This run uses the ASAP7 PDK with modified .lib files. The gates' delay, capacitance and power values were changed, so the results differ from those of the original ASAP7. The other PDK files (.lef, .gds, wire RC) are unchanged.

### src/rtl/level_sensor_conditioner.sv
// Synchronises, debounces and plausibility-checks the lower (I) and upper (S) tank level sensors.
// Fault detection is built only when LEVEL_SENSOR_FAULT_EN is defined.
module level_sensor_conditioner #(
    parameter int DEBOUNCE_CYCLES = 4,
    parameter int FAULT_CYCLES    = 16
) (
    input  logic inputClk,
    input  logic inputReset,
    input  logic inputIRaw,
    input  logic inputSRaw,
    input  logic inputFaultClear,
    output logic outputI,
    output logic outputS,
    output logic outputFault
);

    localparam int DCW = $clog2(DEBOUNCE_CYCLES + 1);
    localparam logic [DCW-1:0] DB_LAST = DCW'(DEBOUNCE_CYCLES - 1);

    // Channel index 0 carries I, index 1 carries S.
    logic [1:0]          raw_w;
    logic [1:0]          s1_q;
    logic [1:0]          s2_q;
    logic [1:0]          f_q;
    logic [1:0]          f_d;
    logic [1:0][DCW-1:0] dbc_q;
    logic [1:0][DCW-1:0] dbc_d;

    assign raw_w = {inputSRaw, inputIRaw};

    always_comb begin
        f_d   = f_q;
        dbc_d = '0;
        for (int ch = 0; ch < 2; ch++) begin
            if (s2_q[ch] != f_q[ch]) begin
                if (dbc_q[ch] == DB_LAST) begin
                    f_d[ch] = s2_q[ch];
                end else begin
                    dbc_d[ch] = dbc_q[ch] + 1'b1;
                end
            end
        end
    end

    always_ff @(posedge inputClk) begin
        if (inputReset) begin
            s1_q  <= '0;
            s2_q  <= '0;
            f_q   <= '0;
            dbc_q <= '0;
        end else begin
            s1_q  <= raw_w;
            s2_q  <= s1_q;
            f_q   <= f_d;
            dbc_q <= dbc_d;
        end
    end

`ifdef LEVEL_SENSOR_FAULT_EN
    localparam int FCW = $clog2(FAULT_CYCLES + 1);
    localparam logic [FCW-1:0] FC_LAST = FCW'(FAULT_CYCLES - 1);

    logic           implaus_w;
    logic [FCW-1:0] fc_q;
    logic [FCW-1:0] fc_d;
    logic           fault_q;
    logic           fault_d;

    // Upper sensor wet while lower is dry cannot happen in a real tank.
    assign implaus_w = f_q[1] & ~f_q[0];

    always_comb begin
        fc_d    = fc_q;
        fault_d = fault_q;
        if (!implaus_w) begin
            fc_d = '0;
            if (inputFaultClear) begin
                fault_d = 1'b0;
            end
        end else if (fc_q == FC_LAST) begin
            fault_d = 1'b1;
        end else begin
            fc_d = fc_q + 1'b1;
        end
    end

    always_ff @(posedge inputClk) begin
        if (inputReset) begin
            fc_q    <= '0;
            fault_q <= 1'b0;
        end else begin
            fc_q    <= fc_d;
            fault_q <= fault_d;
        end
    end

    // A fault reports "tank full" so the pump controller shuts both pumps off.
    assign outputFault = fault_q;
    assign outputI     = f_q[0] | fault_q;
    assign outputS     = f_q[1] | fault_q;
`else
    localparam int unused_fault_cycles = FAULT_CYCLES;
    logic unused_clear_w;

    assign unused_clear_w = inputFaultClear;
    assign outputFault    = 1'b0;
    assign outputI        = f_q[0];
    assign outputS        = f_q[1];
`endif

endmodule

### config.mk
export PLATFORM = asap7
export DESIGN_NAME = level_sensor_conditioner
export DESIGN_NICKNAME = d
export VERILOG_FILES = /design/src/rtl/level_sensor_conditioner.sv
export SDC_FILE = /design/constraint.sdc
export NUM_CORES = 1
export LEC_CHECK = 0
export ABC_AREA = 1
export BC_NLDM_LIB_FILES = /design/modified/asap7sc7p5t_AO_RVT_FF_nldm_211120.lib /design/modified/asap7sc7p5t_INVBUF_RVT_FF_nldm_220122.lib /design/modified/asap7sc7p5t_OA_RVT_FF_nldm_211120.lib /design/modified/asap7sc7p5t_SIMPLE_RVT_FF_nldm_211120.lib /design/modified/asap7sc7p5t_SEQ_RVT_FF_nldm_220123.lib
export BUFFER_PORTS_ARGS = -buffer_cell BUFx4_ASAP7_75t_R
export CAP_MARGIN = 20
export CORE_MARGIN = 1
export CORE_UTILIZATION = 25
export CORNER = BC
export CTS_CLUSTER_DIAMETER = 8
export DETAILED_ROUTE_END_ITERATION = 8
export PLACE_DENSITY = 0.4
export SYNTH_ARGS = -nofsm -noshare
export SYNTH_HDL_FRONTEND = slang
export SYNTH_SLANG_ARGS = --single-unit
### constraint.sdc
# times in ps, capacitances in fF
create_clock -name inputClk -period 400 [get_ports inputClk]
set_clock_uncertainty 20 [all_clocks]
set_input_delay 100 -clock inputClk [delete_from_list [all_inputs] [get_ports inputClk]]
set_output_delay 100 -clock inputClk [all_outputs]
set_load 5 [all_outputs]
### asap7_excerpts/config.mk
# From asap7/config.mk (excerpt)
# A value set with ?= is a default, which the design's own settings replace.
export DONT_USE_CELLS          = *x1p*_ASAP7* *xp*_ASAP7*
export DONT_USE_CELLS          += SDF* ICG*
export IO_PLACER_H             ?= M4
export IO_PLACER_V             ?= M5
export PLACE_DENSITY ?= 0.60
export MIN_ROUTING_LAYER       ?= M2
export MIN_CLK_ROUTING_LAYER   ?= M4
export MAX_ROUTING_LAYER       ?= M7
### asap7_excerpts/tech.lef
# From asap7/lef/asap7_tech_1x_201209.lef (excerpt)
LAYER M2
  TYPE ROUTING ;
  DIRECTION HORIZONTAL ;
  WIDTH 0.018 ;
  PITCH 0.045 0.036 ;
END M2
LAYER M3
  TYPE ROUTING ;
  DIRECTION VERTICAL ;
  PITCH 0.036 ;
  WIDTH 0.018 ;
END M3
LAYER M4
  TYPE ROUTING ;
  DIRECTION HORIZONTAL ;
  PITCH 0.048 ;
  WIDTH 0.024 ;
END M4
LAYER M5
  TYPE ROUTING ;
  DIRECTION VERTICAL ;
  PITCH 0.048 ;
  WIDTH 0.024 ;
END M5
LAYER M6
  TYPE ROUTING ;
  DIRECTION HORIZONTAL ;
  PITCH 0.064 ;
  WIDTH 0.032 ;
END M6
LAYER M7
  TYPE ROUTING ;
  DIRECTION VERTICAL ;
  PITCH 0.064 ;
  WIDTH 0.032 ;
  TYPE ROUTING ;
  DIRECTION VERTICAL ;
END M7
# From asap7/lef/asap7sc7p5t_28_R_1x_220121a.lef (excerpt)
SITE asap7sc7p5t
  CLASS CORE ;
  SIZE 0.054 BY 0.270 ;
END asap7sc7p5t
### asap7_excerpts/setRC.tcl
# From asap7/setRC.tcl (excerpt)
# Resistance in kohm and capacitance in fF, per um of wire. Final timing uses extracted values instead.
set_layer_rc -layer M2 -resistance 4.62311E-02 -capacitance 1.84542E-01
set_layer_rc -layer M3 -resistance 3.63251E-02 -capacitance 1.53955E-01
set_layer_rc -layer M4 -resistance 2.03083E-02 -capacitance 1.89434E-01
set_layer_rc -layer M5 -resistance 1.93005E-02 -capacitance 1.71593E-01
set_layer_rc -layer M6 -resistance 1.18619E-02 -capacitance 1.76146E-01
set_layer_rc -layer M7 -resistance 1.25311E-02 -capacitance 1.47030E-01
set_wire_rc -signal -resistance 3.23151E-02 -capacitance 1.73323E-01
set_wire_rc -clock -resistance 5.13971E-02 -capacitance 1.44549E-01
### asap7_excerpts/modified/cells.lib
/* modified .lib: these are not the original PDK's values */
/* Excerpt of the modified library that the flow read. It holds, for a selection of cell families,
   the type with the most total area after synthesis of the first run. It also covers part of the
   worst setup path after synthesis of the first run. Delay tables are given for some arcs of that
   path, cut to the rows and columns near its slews and loads. The other tables are samples, cut to
   their first index points. All files have the units and conditions of the first. Everything else
   is left out. */
/* /design/modified/asap7sc7p5t_INVBUF_RVT_FF_nldm_220122.lib (modified) */
library (asap7sc7p5t_INVBUF_RVT_FF_nldm_211120) {
  delay_model : table_lookup;
  capacitive_load_unit (1,ff);
  leakage_power_unit : "1pW";
  time_unit : "1ps";
  voltage_unit : "1V";
  input_threshold_pct_fall : 50;
  input_threshold_pct_rise : 50;
  nom_voltage : 0.77;
  output_threshold_pct_fall : 50;
  output_threshold_pct_rise : 50;
  slew_lower_threshold_pct_fall : 10;
  slew_lower_threshold_pct_rise : 10;
  slew_upper_threshold_pct_fall : 90;
  slew_upper_threshold_pct_rise : 90;
  lu_table_template (delay_template_7x7_x1) {
    variable_1 : input_net_transition;
    variable_2 : total_output_net_capacitance;
  }
  power_lut_template (power_template_7x7_x1) {
    variable_1 : input_transition_time;
    variable_2 : total_output_net_capacitance;
  }
  cell (BUFx2_ASAP7_75t_R) {
    area : 0.0729;
    leakage_power () {
      value : 53.0569;
    }
    pin (Y) {
      direction : output;
      function : "A";
      max_capacitance : 92.16;
      timing () {
        related_pin : "A";
        timing_sense : positive_unate;
        timing_type : combinational;
        cell_rise (delay_template_7x7_x1) {
          index_1 ("5, 10");
          index_2 ("1.44, 2.88, 5.76");
          values ( \
            "20.0195, 23.6274, 30.0252", \
            "22.425, 26.0238, 32.4254" \
          );
        }
      }
    }
    pin (A) {
      direction : input;
      capacitance : 0.750155;
    }
  }
  cell (INVx1_ASAP7_75t_R) {
    area : 0.04374;
    leakage_power () {
      value : 23.1575;
    }
    pin (Y) {
      direction : output;
      function : "!A";
      max_capacitance : 46.08;
      timing () {
        related_pin : "A";
        timing_sense : negative_unate;
        timing_type : combinational;
        cell_rise (delay_template_7x7_x1) {
          index_1 ("20, 40, 80");
          index_2 ("1.44, 2.88, 5.76");
          values ( \
            "14.5588, 20.2536, 29.8342", \
            "19.3866, 27.0153, 38.5668", \
            "26.1957, 36.3649, 51.9162" \
          );
        }
      }
      internal_power () {
        related_pin : "A";
        rise_power (power_template_7x7_x1) {
          index_1 ("5, 10, 20");
          index_2 ("0.72, 1.44");
          values ( \
            "0.216998, 0.223488", \
            "0.208932, 0.212838", \
            "0.21175, 0.213276" \
          );
        }
      }
    }
    pin (A) {
      direction : input;
      capacitance : 0.827296;
    }
  }
}
/* /design/modified/asap7sc7p5t_SIMPLE_RVT_FF_nldm_211120.lib (modified) */
library (asap7sc7p5t_SIMPLE_RVT_FF_nldm_250407) {
  lu_table_template (delay_template_7x7) {
    variable_1 : input_net_transition;
    variable_2 : total_output_net_capacitance;
  }
  power_lut_template (power_template_7x7) {
    variable_1 : input_transition_time;
    variable_2 : total_output_net_capacitance;
  }
  cell (AND4x2_ASAP7_75t_R) {
    area : 0.11664;
    cell_leakage_power : 50.3416;
    leakage_power () {
      value : 50.3416;
    }
    pin (Y) {
      direction : output;
      function : "(A * B * C * D)";
      max_capacitance : 92.16;
      timing () {
        related_pin : "A";
        timing_sense : positive_unate;
        timing_type : combinational;
        cell_rise (delay_template_7x7) {
          index_1 ("5, 10");
          index_2 ("1.44, 2.88, 5.76");
          values ( \
            "30.7564, 34.9826, 41.8522", \
            "32.2737, 36.4951, 43.3652" \
          );
        }
      }
    }
    pin (A) {
      direction : input;
      capacitance : 0.669985;
    }
    pin (B) {
      direction : input;
      capacitance : 0.625915;
    }
    pin (C) {
      direction : input;
      capacitance : 0.623594;
    }
    pin (D) {
      direction : input;
      capacitance : 0.64168;
    }
  }
  cell (NAND3x1_ASAP7_75t_R) {
    area : 0.16038;
    cell_leakage_power : 75.3225;
    leakage_power () {
      value : 75.3225;
    }
    pin (Y) {
      direction : output;
      function : "(!A) + (!B) + (!C)";
      max_capacitance : 46.08;
      timing () {
        related_pin : "A";
        timing_sense : negative_unate;
        timing_type : combinational;
        cell_rise (delay_template_7x7) {
          index_1 ("5, 10");
          index_2 ("0.72, 1.44");
          values ( \
            "7.84257, 10.2154", \
            "9.60189, 11.9177" \
          );
        }
      }
      internal_power () {
        related_pin : "C";
        rise_power (power_template_7x7) {
          index_1 ("5, 10, 20");
          index_2 ("0.72, 1.44");
          values ( \
            "1.22761, 1.22998", \
            "1.20811, 1.21031", \
            "1.19391, 1.19603" \
          );
        }
      }
    }
    pin (A) {
      direction : input;
      capacitance : 1.6622;
    }
    pin (B) {
      direction : input;
      capacitance : 1.61689;
    }
    pin (C) {
      direction : input;
      capacitance : 1.56009;
    }
  }
  cell (NOR2x2_ASAP7_75t_R) {
    area : 0.1458;
    cell_leakage_power : 101.841;
    leakage_power () {
      value : 101.841;
    }
    pin (Y) {
      direction : output;
      function : "(!A * !B)";
      max_capacitance : 92.16;
      timing () {
        related_pin : "A";
        timing_sense : negative_unate;
        timing_type : combinational;
        cell_rise (delay_template_7x7) {
          index_1 ("5, 10, 20");
          index_2 ("1.44, 2.88");
          values ( \
            "12.0886, 15.5015", \
            "14.2158, 17.7474", \
            "16.9626, 21.1871" \
          );
        }
      }
    }
    pin (A) {
      direction : input;
      capacitance : 2.34022;
    }
    pin (B) {
      direction : input;
      capacitance : 2.4715;
    }
  }
  cell (TIELOx1_ASAP7_75t_R) {
    area : 0.04374;
    cell_leakage_power : 1.01739;
    leakage_power () {
      value : 1.01739;
    }
    pin (L) {
      direction : output;
      function : "0";
    }
  }
  cell (XOR2x2_ASAP7_75t_R) {
    area : 0.16038;
    cell_leakage_power : 134.062;
    leakage_power () {
      value : 134.062;
    }
    pin (Y) {
      direction : output;
      function : "(A * !B) + (!A * B)";
      max_capacitance : 92.16;
      timing () {
        related_pin : "A";
        timing_sense : non_unate;
        timing_type : combinational;
        cell_rise (delay_template_7x7) {
          index_1 ("5, 10, 20");
          index_2 ("1.44, 2.88, 5.76");
          values ( \
            "26.2874, 29.2294, 34.2376", \
            "27.9572, 30.9039, 35.9111", \
            "30.8613, 33.8104, 38.8208" \
          );
        }
      }
    }
    pin (A) {
      direction : input;
      capacitance : 1.33441;
    }
    pin (B) {
      direction : input;
      capacitance : 1.44953;
    }
  }
}
/* /design/modified/asap7sc7p5t_SEQ_RVT_FF_nldm_220123.lib (modified) */
library (asap7sc7p5t_SEQ_RVT_FF_nldm_220123) {
  lu_table_template (delay_template_7x7) {
    variable_1 : input_net_transition;
    variable_2 : total_output_net_capacitance;
  }
  power_lut_template (passive_power_template_7x1) {
    variable_1 : input_transition_time;
  }
  cell (DFFHQNx1_ASAP7_75t_R) {
    area : 0.2916;
    leakage_power () {
      value : 123.572;
    }
    pin (QN) {
      direction : output;
      function : "IQN";
      max_capacitance : 46.08;
      timing () {
        related_pin : "CLK";
        timing_sense : non_unate;
        timing_type : rising_edge;
        cell_fall (delay_template_7x7) {
          index_1 ("5, 10");
          index_2 ("2.88, 5.76");
          values ( \
            "79.8058, 96.817", \
            "82.7424, 99.7517" \
          );
        }
      }
    }
    pin (CLK) {
      direction : input;
      capacitance : 0.52201;
      internal_power () {
        when : "(!D * !QN)";
        fall_power (passive_power_template_7x1) {
          index_1 ("5, 10, 20");
          values ( \
            "0.59125, 0.586477, 0.58223" \
          );
        }
      }
    }
    pin (D) {
      direction : input;
      capacitance : 0.62135;
    }
    ff (IQN,IQNN) {
      clocked_on : "CLK";
      next_state : "!D";
    }
  }
}
# results with the modified .lib
---- Use of the excerpt's cells after synthesis of the first run ----
cells by type
  library cell                  number  area of all instances (sq um)
  DFFHQNx1                      12      3.499
  NAND3x1                       8       1.283
  INVx1                         14      0.612
  AND4x2                        4       0.467
  XOR2x2                        2       0.321
  NOR2x2                        2       0.292
  BUFx2                         1       0.073
  TIELOx1                       1       0.044
  types not in the excerpt (3)  11      0.875
  total                         55      7.465

---- Worst setup path after synthesis of the first run, arc by arc ----
No wires, ideal clock.
start of the path
  path type ............................... register -> output
  clock arrival at the launching flip-flop .. 0.0 ps
arcs
  library cell  pins       transitions   input slew (ps)  load capacitance (fF)  cell delay (ps)  output arrival (ps)
  DFFHQNx1      CLK to QN  rise to fall  0.0              3.49                   80.5             80.5
  INVx1         A to Y     fall to rise  53.0             5.00                   39.5             120.0
end of the path
  arrival time ............................ 120.0 ps
  required time ........................... 280.0 ps
  setup slack ............................. 160.0 ps

# results with the modified .lib
==> results.toml, run 1 <==
[status]
outcome = "finished clean"

[yosys]
synth_warnings = 1
netlist_instances = 55
ys_seq_area_share_pct = 46.9
ys_types = 11
synth-main-ff-cell = "DFFHQNx1"
synth_top_area_cell = "DFFHQNx1"
synthArstFlopShare_pct = 0
synthesis.area_um2 = 7.47
synth.ff_latch_count = 12
avgSynthCellArea_um2 = 0.136
synthTopCellsByArea = "DFFHQNx1, NAND3x1, INVx1"
synthTopCellsByCount = "INVx1, DFFHQNx1, NAND3x1, NAND2x1, AND4x2"
yosysMostFrequentCell = "INVx1"
synth_top_area_share_pct = 46.9
synth_nets = 60

[die]
pin_count = 8
initial_core_util_pct = 26.9
die_h_um = 7.46
core_area_um2 = 27.7
die_w_um = 7.46
num_rows = 19
die-area_um2 = 55.7

[hold_path]
min_path_type = "flip-flop to flip-flop"
hold_depth = 1
hp-start = "s1_q[1]"
worstHoldEndpoint = "s2_q[1]"

[sta]
finalCritPeriodShare_pct = 80.0
hold_viol = 0
final-setup-viol-count = 0
rsz0062_at_grt = "no"
worst_pin_slew_ps = 89.0
fin_crit_ps = 320
finalSetupTns_ps = 0
relSlewSlack_pct = 72.2
maxSlewViolCount = 0
max_freq_ghz = 3.13

[setup_path]
reg2reg_depth = 3
slowest_stage = "DFFHQNx1"
crit_arrival_ps = 200
timing.rr.end = "dbc_q[5]"
r2r-start = "dbc_q[3]"
critPathMaxStageDelay_ps = 94
cp.depth = 2
cp.required_ps = 280
cp_max_fo = 3
r2r_slack_ps = 165
path_class = "flip-flop to primary output"
end_kind = "primary output"
cp_num_buf_inv = 2
cp-start-kind = "flip-flop"
cp_cell_sequence = "INVx1 -> BUFx4"
crit_family = "flip-flops"

[global_route]
grtUsagem2_pct = 4.99
m4_usage_pct = 1.59
grt_pass1_wl_um = 162
grt_max_degree = 11
grt_util_m3_pct = 3.48
grt_pass1_vias = 422
grt_usage_pct = 2.34
busiest_layer = "M2"
grt.overflow.total = 0

[route]
vias = 390
first_pass_iters = 2
drt-total-wl_um = 85
wl_per_cell_um = 0.850
viasPerCell = 3.90
antenna_left = 0
drcViolationCount = 0
drt_iter0_drc = 9

[clock_network]
clockBufferDepth = 2
cts_root_buf = "BUFx2"
clk_pin_slew_ps = 24
numCtsBuffers = 3
cts_max_level = 1
postCtsSetupBuffers = 0
cts_tree = "built"
clock_latency_ps = 49
postCtsResizedCells = 0
clkSinkCount = 12
cts_hold_buf = 0

[placed_design]
dp_hpwl_um = 66.4
gp_congestion = 0.462
port_buffers = 5

[finish]
fin_util_pct = 33.3
fin_nets = 69
layout-area-overhead-vs-synth_pct = 23.6
drive_gt1_share_pct = 30.6
diodes = 0

[power]
power_leakage_nw = 3.73
switchingPower_uw = 18.5
peakVddDrop_mv = 1.66
switching_share_pct = 27.7
seq_power_share_pct = 57.1
pwr-share-clk_pct = 35.5
p_int_uw = 48.1
p_comb_share_pct = 7.4
p_per_area_nw_per_um2 = 7220

[run]
cap_viol_max_count = 0
==> power by group through the flow <==
stage	clock network [mW]	registers [mW]	logic, mW
2_1_floorplan	0	0.0395	0.00366
3_3_place_gp	0	0.0395	0.00500
3_5_place_dp	0	0.0395	0.00497
4_1_cts	0.0243	0.0381	0.00499
5_1_grt	0.0258	0.0382	0.00516
6_report	0.0236	0.0381	0.00494
==> layout by cell type (no fill, tap or decap) <==
| master | netlist | routed |
|---|---|---|
| INVx1 | 14 | 14 |
| NOR2x1 | 2 | 2 |
| DFFHQNx1 | 12 | 12 |
| TIELOx1 | 1 | 1 |
| AND4x2 | 4 | 4 |
| NAND3x1 | 8 | 8 |
| BUFx2 | 1 | 3 |
| NOR2x2 | 2 | 2 |
| BUFx4 | 0 | 5 |
| NAND2x1 | 6 | 6 |
| XOR2x2 | 2 | 2 |
| INVx2 | 3 | 3 |
==> state kept, by name, summed over array words and instances (netlist names) <==
| signal | flops |
|---|---|
| dbc_q | 6 |
| f_q | 2 |
| s1_q | 2 |
| s2_q | 2 |
==> worst reg2reg max path: stages (launching register included) <==
cell and delay [ps]:
DFFHQNx1 111, NOR2x2 43, INVx2 15, AND4x2 33
==> how the worst max path moves through the flow <==
stage          startpoint  endpoint  slack, ps
2_1_floorplan      f_q[0]   outputI        160
3_5_place_dp       f_q[1]   outputS        140
3_3_place_gp       f_q[1]   outputS        142
6_report           f_q[1]   outputS         80
4_1_cts            f_q[1]   outputS         78
5_1_grt            f_q[0]   outputI         70
==> layout make-up <==
| cell class | count | area (um^2) |
|---|---|---|
| inverters | 17 | 0.787 |
| repair buffers | 5 | 0.510 |
| clock buffers | 3 | 0.219 |
| multi-input cells | 24 | 3.06 |
| well taps | 38 | 1.11 |
| tie cells | 1 | 0.0437 |
| fillers | 135 | 18.5 |
| flip-flops and latches | 12 | 3.50 |
==> per-stage QoR <==
stage | setup slack, ps | power, mW | area, um^2 | std cells | hold WS [ps]
finish | 80.2 | 0.0666 | 9.23 | 100 | 44.6
floorplan | 160 | 0.0431 | 7.46 | 55 | 40.6
global placement | 142 | 0.0445 | 9.01 | 97 | 42.3
CTS | 77.8 | 0.0673 | 9.23 | 100 | 44.9
global route | 70.3 | 0.0691 | 9.23 | 100 | 44.2
detailed placement | 140 | 0.0445 | 9.01 | 97 | 43.2
==> metal layers <==
metal / routed length [um] / vias up
M1: - / 175
M2: 41 / 195
M3: 31 / 12
M4: 7 / 8
M5: 4 / 0
M6: 0 / 0
M7: 0 / -
==> kinds of logic after synthesis <==
kind of cell / Yosys count / synth area share (%)
xor gates and xnor gates: 2 / 4.30
other: 1 / 0.586
DFF: 12 / 46.9
buffers and inverters: 18 / 11.5
and+or+nand+nor: 22 / 36.7
Note: power is estimated with default switching activity, not from simulation.
==> run 2, diff against run 1 <==
- clock period: 400 -> 300 ps (I/O delays scaled with it)
# results with the modified .lib
==> results.toml, run 2 (synthesis gave the netlist of run 1 again) <==
[sta]
maxSlewViolCount = 0
relSlewSlack_pct = 72.1
final-setup-viol-count = 0
max_freq_ghz = 3.60
finalCritPeriodShare_pct = 92.6
fin_crit_ps = 278
finalSetupTns_ps = 0
rsz0062_at_grt = "no"
hold_viol = 0
worst_pin_slew_ps = 89.2

[global_route]
grt_max_degree = 11
grt_usage_pct = 2.23
grt_pass1_vias = 408
grt_pass1_wl_um = 153
grt.overflow.total = 0

[setup_path]
crit_arrival_ps = 183
cp_max_fo = 2
cp-start-kind = "flip-flop"
cp.required_ps = 205
end_kind = "primary output"
path_class = "flip-flop to primary output"

[clock_network]
cts_root_buf = "BUFx2"
clkSinkCount = 12
cts_hold_buf = 0
clockBufferDepth = 2
clk_pin_slew_ps = 24
numCtsBuffers = 3
cts_tree = "built"
cts_max_level = 1
clock_latency_ps = 49

[route]
vias = 389
wl_per_cell_um = 0.843
antenna_left = 0
drt_iter0_drc = 11
drt-total-wl_um = 86
first_pass_iters = 2
drcViolationCount = 0
viasPerCell = 3.81

[hold_path]
min_path_type = "input pin to flip-flop"

[power]
p_per_area_nw_per_um2 = 9470
power_leakage_nw = 3.92
power_uw = 89.0
peakVddDrop_mv = 2.20

[die]
die-area_um2 = 55.7
die_h_um = 7.46
die_w_um = 7.46
num_rows = 19
core_area_um2 = 27.7
initial_core_util_pct = 26.9
pin_count = 8

[finish]
layout_common_cells = "INVx1, DFFHQNx1, NAND3x1"
largest_register_ffs = 6
diodes = 0
layout_commonest_cell = "INVx1"
layout-area-overhead-vs-synth_pct = 26.0
top_register = "dbc_q"
drive_gt1_share_pct = 32.8
fin_nets = 71

[placed_design]
gp_congestion = 0.462
dp_hpwl_um = 66.3
port_buffers = 5

[status]
outcome = "finished clean"

[run]
cap_viol_max_count = 0
run 2: changes by cell type in the layout (fill, tap and decap cells not counted), sizes merged:
cell	before	now
BUF	8	10
run 2: timing repair:
item	in CTS	in global routing
endpoints found under the setup margin	0	2
resized for setup	0	0
setup buffers	0	2
run 2: worst paths after layout:
| check | depth (start not counted) | slack, ps | from | end |
|---|---|---|---|---|
| setup / recovery | 2 | 22 | f_q[0] | outputI |
| setup reg to reg | 3 | 65 | dbc_q[3] | dbc_q[5] |
| hold reg to reg | 1 | 44 | s1_q[1] | s2_q[1] |
| hold / removal | 2 | 20 | inputReset | s2_q[0] |
run 2: layout make-up:
| cell class | count | area [um^2] |
|---|---|---|
| fillers | 140 | 18.3 |
| flip-flops and latches | 12 | 3.50 |
| tie cells | 1 | 0.0437 |
| clock buffers | 3 | 0.219 |
| well taps | 38 | 1.11 |
| repair buffers | 7 | 0.685 |
| inverters | 17 | 0.787 |
| multi-input cells | 24 | 3.06 |
run 2: through the flow:
stage	setup WS (ps)	hold WS (ps)	util (%)	std cells	cell area, um^2
after floorplan	67.2	40.6	-	55	7.46
after global placement	60.2	42.4	32.5	97	9.01
final	22.3	20.2	33.9	102	9.40
after CTS	3.33	19.4	33.3	100	9.23
after detailed placement	60.6	42.7	32.5	97	9.01
after global routing	14.7	18.2	33.9	102	9.40
run 2: critical path: stages (launching register included):
cell and delay [ps]:
DFFHQNx1 81, INVx1 15, BUFx4 37
run 2: per-layer routing:
metal  vias to the layer above  routed length [um]  GRT usage, %
M7                           -                   0             0
M6                           0                   0             0
M5                           0                   4          1.70
M4                           7                   7          1.74
M3                          10                  31          3.32
M2                         193                  42          4.53
M1                         179                   -             -
run 2: report_power, final:
group          total [mW]  internal [mW]  switching, mW
sequential         0.0508         0.0493        0.00142
combinational     0.00662        0.00279        0.00383
clock              0.0316         0.0120         0.0196
==> run 3, diff against run 2 <==
- ABC_AREA: 1 -> 0
- PLACE_DENSITY: 0.4 -> 0.41
# results with the modified .lib
==> results.toml, run 3 <==
[route]
dr_wl_m4_um = 5
drt_iter0_drc = 0
drt-total-wl_um = 82
vias = 359
drcViolationCount = 0
antenna_left = 0
first_pass_iters = 1
wl_m3_um = 45
drt-m2-wl_um = 29
wl_per_cell_um = 0.943
highest_layer = "M5"
viasPerCell = 4.13

[die]
die_w_um = 6.99
num_rows = 18
die_h_um = 6.99
initial_core_util_pct = 26.1
core_area_um2 = 23.9
die-area_um2 = 48.9
pin_count = 8

[yosys]
synth_top_area_cell = "DFFHQNx1"
ys_seq_area_share_pct = 56.2
synth_nets = 46
yosysMostFrequentCell = "DFFHQNx1"
synthTopCellsByArea = "DFFHQNx1, XOR2x2, AND3x1"
synth_warnings = 1
synthesis.area_um2 = 6.23
avgSynthCellArea_um2 = 0.152
synth.ff_latch_count = 12
netlist_instances = 41
synth-main-ff-cell = "DFFHQNx1"
synthArstFlopShare_pct = 0
synthTopCellsByCount = "DFFHQNx1, AND3x1, INVx1, XOR2x2"
synth_top_area_share_pct = 56.2
ys_types = 15

[power]
p_per_area_nw_per_um2 = 10600
power_uw = 86.6
power_leakage_nw = 3.88
peakVddDrop_mv = 2.03

[sta]
maxSlewViolCount = 0
fin_crit_ps = 287
worst_pin_slew_ps = 50.6
holdWs_ps = 21.6
relSlewSlack_pct = 84.2
finalCritPeriodShare_pct = 95.7
max_freq_ghz = 3.48
rsz0062_at_grt = "no"
finalSetupTns_ps = 0
hold_viol = 0
final-setup-viol-count = 0

[finish]
final_cells = 87
diodes = 0
drive_gt1_share_pct = 45.1
largest_register_ffs = 6
top_register = "dbc_q"
fin_util_pct = 34.3
fillCellCount = 127
fin_nets = 58
layout-area-overhead-vs-synth_pct = 31.6
layout_commonest_cell = "DFFHQNx1"
layout_common_cells = "DFFHQNx1, BUFx4, INVx1, XOR2x2, AND3x1"

[clock_network]
postCtsResizedCells = 0
clock_latency_ps = 48
cts_max_level = 1
cts_tree = "built"
clkSinkCount = 12
clockBufferDepth = 2
numCtsBuffers = 3
postCtsSetupBuffers = 1
clk_pin_slew_ps = 23
cts_root_buf = "BUFx2"
cts_hold_buf = 0

[run]
cap_viol_max_count = 0

[setup_path]
timing.rr.end = "dbc_q[5]"
end_kind = "primary output"
r2r-start = "f_q[1]"
crit_end = "outputS"
startpoint = "f_q[1]"
crit_arrival_ps = 192
path_class = "flip-flop to primary output"
r2r_slack_ps = 80
cp-start-kind = "flip-flop"
reg2reg_depth = 3
cp_max_fo = 3
cp.required_ps = 205

[global_route]
grt_pass1_wl_um = 145
grt_max_degree = 11
grt_usage_pct = 2.44
grt_pass1_vias = 371
grt.overflow.total = 0

[placed_design]
gp_congestion = 0.458
dp.cells = 81
dp_hpwl_um = 66.3
port_buffers = 5

[status]
outcome = "finished clean"

[hold_path]
min_path_type = "input pin to flip-flop"
run 3: report_power, final:
part	switching (mW)	internal, mW
Combinational	0.00271	0.00325
Clock	0.0183	0.0120
Sequential	0.000994	0.0493
Total	0.0220	0.0646
run 3: layout make-up:
cell class | instances | area [um^2] | area share (%)
clock buffers | 3 | 0.219 | 2.67
repair buffers | 8 | 0.773 | 9.43
multi-input cells | 22 | 2.38 | 29.0
flip-flops and latches | 12 | 3.50 | 42.7
well taps | 36 | 1.05 | 12.8
tie cells | 1 | 0.0437 | 0.534
inverters | 5 | 0.233 | 2.85
run 3: logic make-up after synthesis:
family | synth area share (%)
AOI/OAI and AO/OA | 7.49
other | 0.703
and+or+nand+nor | 20.4
buffers and inverters | 4.92
xor gates and xnor gates | 10.3
DFF | 56.2
run 3: worst min path at each step:
stage	startpoint	end	slack (ps)	depth (start not counted)
finish	inputReset	s2_q[0]	22	2
global route	inputIRaw	s1_q[0]	20	2
CTS	inputReset	s2_q[0]	21	2
detailed placement	s1_q[1]	s2_q[1]	43	1
global placement	s1_q[1]	s2_q[1]	43	1
floorplan	s1_q[1]	s2_q[1]	41	1
run 3: critical path, stage by stage (launching register included):
cell	delay [ps]
DFFHQNx1	89
INVx1	16
BUFx4	38
run 3: stage by stage:
step	cell area (um^2)	setup WS, ps
finish	8.19	12.9
global route	8.19	6.91
CTS	8.02	0.708
detailed placement	7.71	60.4
global placement	7.71	62.3
floorplan	6.23	80.3
run 3: per-layer routing:
| layer | vias to the layer above | GRT usage [%] |
|---|---|---|
| M2 | 188 | 3.87 |
| M5 | 0 | 1.55 |
| M7 | - | 0 |
| M3 | 13 | 5.01 |
| M1 | 149 | - |
| M6 | 0 | 0 |
| M4 | 9 | 1.60 |
